===== src/rtl/writeback_unit_if.sv =====
// ---------------------------------------------------------------------------
// writeback_unit_if
//  Bundles the write-back stage's bus signals: the upstream issue handshake,
//  the result-source vector, the memory load response and the register-file
//  write port. Clock, reset and the sticky error signals stay plain ports on
//  the stage itself.
//
//  Parameters mirror the stage: DATA_W, NUM_SRC, SEL_W, ADDR_W.
//
//  Signals
//   in_valid      upstream instruction valid
//   in_ready      stage can accept
//   in_sel        result source select
//   in_wen        instruction writes a register
//   in_rd         destination register
//   src_data      NUM_SRC packed sources, source k at [k*DATA_W +: DATA_W]
//   mem_rsp_valid memory load data valid (single-cycle pulse)
//   mem_rsp_data  memory load data
//   rf_we         register-file write enable
//   rf_waddr      register-file write address
//   rf_wdata      register-file write data
//
//  Modports
//   master  pipeline/memory/register-file side (drives requests, sees writes)
//   slave   the write-back stage itself
// ---------------------------------------------------------------------------
interface writeback_unit_if #(
    parameter int DATA_W  = 32,
    parameter int NUM_SRC = 4,
    parameter int SEL_W   = 2,
    parameter int ADDR_W  = 5
);
    logic                        in_valid;
    logic                        in_ready;
    logic [SEL_W-1:0]            in_sel;
    logic                        in_wen;
    logic [ADDR_W-1:0]           in_rd;
    logic [NUM_SRC*DATA_W-1:0]   src_data;
    logic                        mem_rsp_valid;
    logic [DATA_W-1:0]           mem_rsp_data;
    logic                        rf_we;
    logic [ADDR_W-1:0]           rf_waddr;
    logic [DATA_W-1:0]           rf_wdata;

    modport master (
        output in_valid, in_sel, in_wen, in_rd, src_data,
        output mem_rsp_valid, mem_rsp_data,
        input  in_ready, rf_we, rf_waddr, rf_wdata
    );

    modport slave (
        input  in_valid, in_sel, in_wen, in_rd, src_data,
        input  mem_rsp_valid, mem_rsp_data,
        output in_ready, rf_we, rf_waddr, rf_wdata
    );
endinterface


===== src/rtl/writeback_unit.sv =====
// ---------------------------------------------------------------------------
// writeback_unit
//  Write-back pipeline stage. Picks the register-file write data from one of
//  NUM_SRC result sources and registers the RF write port. The source index
//  MEM_SRC is the load path: accepting it parks the stage in WAIT_MEM until
//  the memory response arrives (then writes it) or until TIMEOUT wait cycles
//  have passed (then aborts without writing and raises err_timeout).
//
//  Ports
//   clk           clock, all state on rising edge
//   rst_n         synchronous reset, active low
//   bus           writeback_unit_if.slave: issue handshake, sources,
//                 memory response, registered RF write port
//   err_clr       clears both sticky error flags
//   err_timeout   sticky: a load timed out
//   err_unexp_rsp sticky: memory response seen while not waiting for one
// ---------------------------------------------------------------------------
module writeback_unit #(
    parameter int DATA_W   = 32,
    parameter int NUM_SRC  = 4,
    parameter int SEL_W    = 2,
    parameter int ADDR_W   = 5,
    parameter int MEM_SRC  = 1,
    parameter int TIMEOUT  = 255,
    parameter int ZERO_REG = 1
) (
    input  logic                 clk,
    input  logic                 rst_n,
    writeback_unit_if.slave      bus,
    input  logic                 err_clr,
    output logic                 err_timeout,
    output logic                 err_unexp_rsp
);

    localparam logic [0:0] ST_IDLE     = 1'b0;
    localparam logic [0:0] ST_WAIT_MEM = 1'b1;

    localparam logic        ZERO_EN    = (ZERO_REG != 0);
    localparam logic [15:0] TIMER_LAST = 16'(TIMEOUT - 1);

    logic [0:0]        state_q,       state_d;
    logic [15:0]       timer_q,       timer_d;
    logic [ADDR_W-1:0] pend_rd_q,     pend_rd_d;
    logic              pend_wen_q,    pend_wen_d;
    logic              rf_we_q,       rf_we_d;
    logic [ADDR_W-1:0] rf_waddr_q,    rf_waddr_d;
    logic [DATA_W-1:0] rf_wdata_q,    rf_wdata_d;
    logic              err_timeout_q, err_timeout_d;
    logic              err_unexp_q,   err_unexp_d;

    logic [DATA_W-1:0] sel_data;
    logic              accept;
    logic              is_mem_sel;
    logic              direct_we;
    logic              pend_we;

    // Source mux: any select that names no real source falls back to
    // source 0, so an out-of-range in_sel still produces defined data.
    always_comb begin
        sel_data = bus.src_data[DATA_W-1:0];
        for (int k = 1; k < NUM_SRC; k++) begin
            if (bus.in_sel == SEL_W'(k)) begin
                sel_data = bus.src_data[k*DATA_W +: DATA_W];
            end
        end
    end

    // Handshake and write-enable qualifiers. The stage only accepts in IDLE;
    // a write to register 0 is dropped when ZERO_REG is set, both for direct
    // results and for the latched destination of a pending load.
    always_comb begin
        accept     = bus.in_valid & (state_q == ST_IDLE);
        is_mem_sel = (bus.in_sel == SEL_W'(MEM_SRC));
        direct_we  = bus.in_wen & ~(ZERO_EN & (bus.in_rd == '0));
        pend_we    = pend_wen_q & ~(ZERO_EN & (pend_rd_q == '0));
    end

    // Next-state logic. rf_we defaults low so every write is a one-cycle
    // pulse; address/data only move when a write really happens, so they
    // hold their last written value otherwise. Error flags are cleared
    // first and then set, so a set event in the clearing cycle wins.
    always_comb begin
        state_d       = state_q;
        timer_d       = timer_q;
        pend_rd_d     = pend_rd_q;
        pend_wen_d    = pend_wen_q;
        rf_we_d       = 1'b0;
        rf_waddr_d    = rf_waddr_q;
        rf_wdata_d    = rf_wdata_q;
        err_timeout_d = err_clr ? 1'b0 : err_timeout_q;
        err_unexp_d   = err_clr ? 1'b0 : err_unexp_q;

        case (state_q)
            ST_IDLE: begin
                if (bus.mem_rsp_valid) begin
                    err_unexp_d = 1'b1;
                end
                if (accept) begin
                    if (is_mem_sel) begin
                        pend_rd_d  = bus.in_rd;
                        pend_wen_d = bus.in_wen;
                        timer_d    = '0;
                        state_d    = ST_WAIT_MEM;
                    end else begin
                        rf_we_d = direct_we;
                        if (direct_we) begin
                            rf_waddr_d = bus.in_rd;
                            rf_wdata_d = sel_data;
                        end
                    end
                end
            end
            ST_WAIT_MEM: begin
                if (bus.mem_rsp_valid) begin
                    rf_we_d = pend_we;
                    if (pend_we) begin
                        rf_waddr_d = pend_rd_q;
                        rf_wdata_d = bus.mem_rsp_data;
                    end
                    state_d = ST_IDLE;
                end else if (timer_q == TIMER_LAST) begin
                    err_timeout_d = 1'b1;
                    state_d       = ST_IDLE;
                end else begin
                    timer_d = timer_q + 16'd1;
                end
            end
            default: begin
                state_d = ST_IDLE;
            end
        endcase
    end

    // State registers with synchronous active-low reset. Resetting while a
    // load is pending simply forgets it; a late response then lands in IDLE
    // and is flagged as unexpected.
    always_ff @(posedge clk) begin
        if (!rst_n) begin
            state_q       <= ST_IDLE;
            timer_q       <= '0;
            pend_rd_q     <= '0;
            pend_wen_q    <= 1'b0;
            rf_we_q       <= 1'b0;
            rf_waddr_q    <= '0;
            rf_wdata_q    <= '0;
            err_timeout_q <= 1'b0;
            err_unexp_q   <= 1'b0;
        end else begin
            state_q       <= state_d;
            timer_q       <= timer_d;
            pend_rd_q     <= pend_rd_d;
            pend_wen_q    <= pend_wen_d;
            rf_we_q       <= rf_we_d;
            rf_waddr_q    <= rf_waddr_d;
            rf_wdata_q    <= rf_wdata_d;
            err_timeout_q <= err_timeout_d;
            err_unexp_q   <= err_unexp_d;
        end
    end

    // Output wiring: in_ready comes straight from state, the write port
    // and error flags straight from their flops.
    always_comb begin
        bus.in_ready  = (state_q == ST_IDLE);
        bus.rf_we     = rf_we_q;
        bus.rf_waddr  = rf_waddr_q;
        bus.rf_wdata  = rf_wdata_q;
        err_timeout   = err_timeout_q;
        err_unexp_rsp = err_unexp_q;
    end

endmodule


===== src/flat_wrapper.sv =====
// flat-port wrapper written by rule: the top's interface ports become plain ports
module writeback_unit_flat 
#(
    parameter int DATA_W   = 32,
    parameter int NUM_SRC  = 4,
    parameter int SEL_W    = 2,
    parameter int ADDR_W   = 5,
    parameter int MEM_SRC  = 1,
    parameter int TIMEOUT  = 255,
    parameter int ZERO_REG = 1
)
  (clk, rst_n, err_clr, err_timeout, err_unexp_rsp, bus_in_valid, bus_in_sel, bus_in_wen, bus_in_rd, bus_src_data, bus_mem_rsp_valid, bus_mem_rsp_data, bus_in_ready, bus_rf_we, bus_rf_waddr, bus_rf_wdata);
  writeback_unit_if #(.DATA_W(DATA_W), .NUM_SRC(NUM_SRC), .SEL_W(SEL_W), .ADDR_W(ADDR_W)) bus_i ();
  input  logic clk;
  input  logic rst_n;
  input  logic err_clr;
  output logic err_timeout;
  output logic err_unexp_rsp;
  input wire logic [$bits(bus_i.in_valid)-1:0] bus_in_valid;
  input wire logic [$bits(bus_i.in_sel)-1:0] bus_in_sel;
  input wire logic [$bits(bus_i.in_wen)-1:0] bus_in_wen;
  input wire logic [$bits(bus_i.in_rd)-1:0] bus_in_rd;
  input wire logic [$bits(bus_i.src_data)-1:0] bus_src_data;
  input wire logic [$bits(bus_i.mem_rsp_valid)-1:0] bus_mem_rsp_valid;
  input wire logic [$bits(bus_i.mem_rsp_data)-1:0] bus_mem_rsp_data;
  output wire logic [$bits(bus_i.in_ready)-1:0] bus_in_ready;
  output wire logic [$bits(bus_i.rf_we)-1:0] bus_rf_we;
  output wire logic [$bits(bus_i.rf_waddr)-1:0] bus_rf_waddr;
  output wire logic [$bits(bus_i.rf_wdata)-1:0] bus_rf_wdata;
  assign bus_i.in_valid = bus_in_valid;
  assign bus_i.in_sel = bus_in_sel;
  assign bus_i.in_wen = bus_in_wen;
  assign bus_i.in_rd = bus_in_rd;
  assign bus_i.src_data = bus_src_data;
  assign bus_i.mem_rsp_valid = bus_mem_rsp_valid;
  assign bus_i.mem_rsp_data = bus_mem_rsp_data;
  assign bus_in_ready = bus_i.in_ready;
  assign bus_rf_we = bus_i.rf_we;
  assign bus_rf_waddr = bus_i.rf_waddr;
  assign bus_rf_wdata = bus_i.rf_wdata;
  writeback_unit #(.DATA_W(DATA_W), .NUM_SRC(NUM_SRC), .SEL_W(SEL_W), .ADDR_W(ADDR_W), .MEM_SRC(MEM_SRC), .TIMEOUT(TIMEOUT), .ZERO_REG(ZERO_REG)) u_core (.clk(clk), .rst_n(rst_n), .bus(bus_i), .err_clr(err_clr), .err_timeout(err_timeout), .err_unexp_rsp(err_unexp_rsp));
endmodule

===== config.mk =====
export PLATFORM = ihp-sg13g2
export DESIGN_NAME = writeback_unit_flat
export DESIGN_NICKNAME = d
export VERILOG_FILES = /design/src/rtl/writeback_unit_if.sv /design/src/rtl/writeback_unit.sv /design/src/flat_wrapper.sv
export SDC_FILE = /design/constraint.sdc
export NUM_CORES = 1
export LEC_CHECK = 0
export BUFFER_PORTS_ARGS = -buffer_cell sg13g2_buf_1
export CAP_MARGIN = 20
export CELL_PAD_IN_SITES_DETAIL_PLACEMENT = 1
export CELL_PAD_IN_SITES_GLOBAL_PLACEMENT = 2
export CORE_MARGIN = 20
export CORE_UTILIZATION = 30
export CTS_CLUSTER_DIAMETER = 50
export DETAILED_ROUTE_END_ITERATION = 16
export PLACE_DENSITY = 0.9
export SLEW_MARGIN = 20
export SYNTH_ARGS = -nofsm -noshare
export SYNTH_HDL_FRONTEND = slang
export SYNTH_SLANG_ARGS = --single-unit

===== constraint.sdc =====
create_clock -name clk -period 1.3 [get_ports clk]
set_input_delay 0.065 -clock clk [delete_from_list [all_inputs] [get_ports clk]]
set_output_delay 0.065 -clock clk [all_outputs]
set_load 0.005 [all_outputs]

==> flow_metrics.env <==
export IMPL_power_density_nw_per_um2=567
export IMPL_die_h_um=201
export IMPL_nets=924
export IMPL_via_per_inst=5.60
export IMPL_rows=41
export IMPL_drive_gt1_share_pct=8.67
export IMPL_cts_tree="done"
export IMPL_grt_pass1_wl_um=32800
export IMPL_synth_area_leader_cell="dfrbpq_1"
export IMPL_num_io_pins=214
export IMPL_hold_class="in2reg"
export IMPL_cts_root_buffer="buf_8"
export IMPL_clock_sinks=63
export IMPL_ys_top_cells_by_area="dfrbpq_1 (40%), mux2_1 (12%), a221oi_1 (6.2%), and2_1 (5.6%), or3_1 (5.6%)"
export IMPL_drt_iter0_drc=257
export IMPL_status="finished with violations"
export IMPL_grt_pass1_vias=4633
export IMPL_fillers=1779
export IMPL_crit_type="in2reg"
export IMPL_grt_max_degree=17
export IMPL_ys_ff_latch=63
export IMPL_peakVddDrop_v=0.0141
export IMPL_power_mw=5.95
export IMPL_clkLatencyLatePin_ns=0.30
export IMPL_skew_ns=0.00883
export IMPL_vias=4198
export IMPL_wl_metal2_um=11200
export IMPL_dpl_cell_count=728
export IMPL_cp_start_kind="input port"
export IMPL_yosys_most_used_dff="dfrbpq_1"
export IMPL_dieArea_sq_um=40300
export IMPL_routed_wl_um=22200
export IMPL_syn_inst=457
export IMPL_post_route_drc_count=0
export IMPL_cts_max_level=4
export IMPL_drv_fanout=1
export IMPL_instances_no_fill=750
export IMPL_antenna_found_initial=0
export IMPL_grt_overflow=0
export IMPL_ys_top_cells_by_count="dfrbpq_1 (63), mux2_1 (50), and2_1 (48)"
export IMPL_worstMarginPinSlew_ns=0.255
export IMPL_fin_crit_sh_pct=94.9
export IMPL_worst_slack_ns=0.0662
export IMPL_violations="max-fanout violations"
export IMPL_path_clk_slew_ns=0.03
export IMPL_worstPathArrival_ns=1.41
export IMPL_setup_viol=0
export IMPL_dr_wl_metal3_um=10800
export IMPL_initial_core_util_pct=31.2
export IMPL_fin_crit_ns=1.23
export IMPL_finalMaxSlewViolations=0
export IMPL_die_w_um=201
export IMPL_cp_max_fo=8
export IMPL_fmax_ghz=0.810
export IMPL_synthMostInstantiatedCell="dfrbpq_1"
export IMPL_max_cap_viol_count=0
export IMPL_post_drt_wl_per_cell_um=29.6
export IMPL_core_area_sq_um=24800
export IMPL_cp_required_ns=1.47
export IMPL_finalHoldViolCount=0
export IMPL_tns_ns=0
export IMPL_place_hpwl_um=18700
export IMPL_seq_area_frac_synth_pct=39.9
export IMPL_power_leakage_nw=887
export IMPL_synthDominantCellAreaShare_pct=39.9
export IMPL_diodes=0
export IMPL_end_kind="flop"
export IMPL_io_buffers=181
export IMPL_dr_pass1_iters=4
export IMPL_area_delta_synth_final_pct=35.5
export IMPL_gp_congestion=0.560
export IMPL_metal4RoutedLength_um=216
export IMPL_synth_cell_area_sq_um=7740
export IMPL_antenna_left=0
export IMPL_syn_avg_cell_area_sq_um=16.9
export IMPL_final_core_util_pct=42.2
export IMPL_ys_warn_count=1
export IMPL_n_tap_cell=0
export IMPL_clockBufferDepth=2
export IMPL_cts_buffers_inserted=17
export IMPL_max_slew_margin_pct=89.8
export IMPL_grt_use_total_pct=7.33
export IMPL_synth_cell_type_count=31
export IMPL_dpl_worst_slack_ns=-0.0425
layout make-up:
class	instances	area (sq um)	area share, %
multi-input cells	336	4030	38.4
flip-flops and latches	63	3090	29.4
repair buffers	257	2100	20.0
clock buffers	17	749	7.14
tie cells	63	457	4.36
inverters	13	70.8	0.674
clock inverters	1	5.44	0.0519
critical path, cell delays in order:
cell and delay, ns:
dlygate4sd3_1 0.40, nor4_2 0.18, a221oi_1 0.10, buf_2 0.12
buf_8 0.10, buf_2 0.09, nor2_2 0.16, mux2_1 0.20
cells in the final DEF (no fill, tap or decap), drive strengths merged:
cell type	Yosys	final
and3	32	32
nor3	10	10
nand4	4	4
nand3b	4	4
or4	1	1
nor2b	5	5
dlygate4sd2	0	1
a22oi	1	1
dfrbpq	63	63
nand2	21	21
mux2	50	50
nand2b	2	2
a21oi	18	18
nor4	5	5
inv	13	14
buf	44	268
nand3	3	3
or3	34	34
and4	2	2
a221oi	33	33
dlygate4sd3	0	5
tiehi	1	63
o21ai	43	43
nor2	20	20
and2	48	48
through the flow:
step | area [sq um] | hold slack [ns]
final | 10500 | 0.0556
after global routing | 10500 | 0.0462
after CTS | 10500 | 0.0320
after detailed placement | 9640 | 0.273
after global placement | 9640 | 0.254
after floorplan | 8190 | 0.171
worst paths after layout:
check	start	end	slack, ns	cells after the start
hold reg to reg	u_core.err_timeout$_SDFF_PN0_	u_core.err_timeout$_SDFF_PN0_	0.31	2
setup / recovery	bus_in_rd[0]	u_core.bus.rf_waddr[1]$_SDFFE_PN0P_	0.07	8
hold / removal	bus_mem_rsp_valid	u_core.err_unexp_rsp$_SDFF_PN0_	0.06	3
setup reg to reg	u_core.state_q$_SDFF_PN0_	u_core.bus.rf_wdata[27]$_SDFFE_PN0P_	0.10	7
sequential cells by signal (all words and copies together), names as in the netlist:
name and cells:
u_core.bus.rf_we 1, u_core.state_q 1, u_core.err_unexp_rsp 1, u_core.bus.rf_waddr 5
u_core.bus.rf_wdata 32, u_core.timer_q 16, u_core.err_timeout 1, u_core.pend_rd_q 5
u_core.pend_wen_q 1
power by group:
part / switching, mW / internal (mW) / total [mW]
logic: 0.313 / 0.319 / 0.632
registers: 0.0263 / 2.73 / 2.75
clock network: 0.724 / 1.84 / 2.57
total: 1.06 / 4.89 / 5.95
what timing repair did:
| action | CTS | global route |
|---|---|---|
| pin swaps | 0 | 4 |
| hold buffers | 6 | 0 |
| endpoints found under the hold margin | 7 | 0 |
| gates resized for setup | 0 | 9 |
| setup buffers | 1 | 1 |
| endpoints found under the setup margin | 3 | 20 |
logic make-up after synthesis:
kind of cell / Yosys count / share of synthesized area (%)
and+or+nand+nor: 191 / 26.7
AOI/OAI and AO/OA: 95 / 13.6
DFF: 63 / 39.9
buffers and inverters: 57 / 8.06
muxes: 50 / 11.7
other: 1 / 0.0937
metal layers:
| layer | share of wire [%] | GRT usage, % |
|---|---|---|
| Metal2 | 50 | 17.6 |
| Metal3 | 49 | 12.3 |
| Metal4 | 0.97 | 0.0333 |
| Metal5 | 0 | 0 |
No activity file was read; power rests on OpenSTA's default activity.
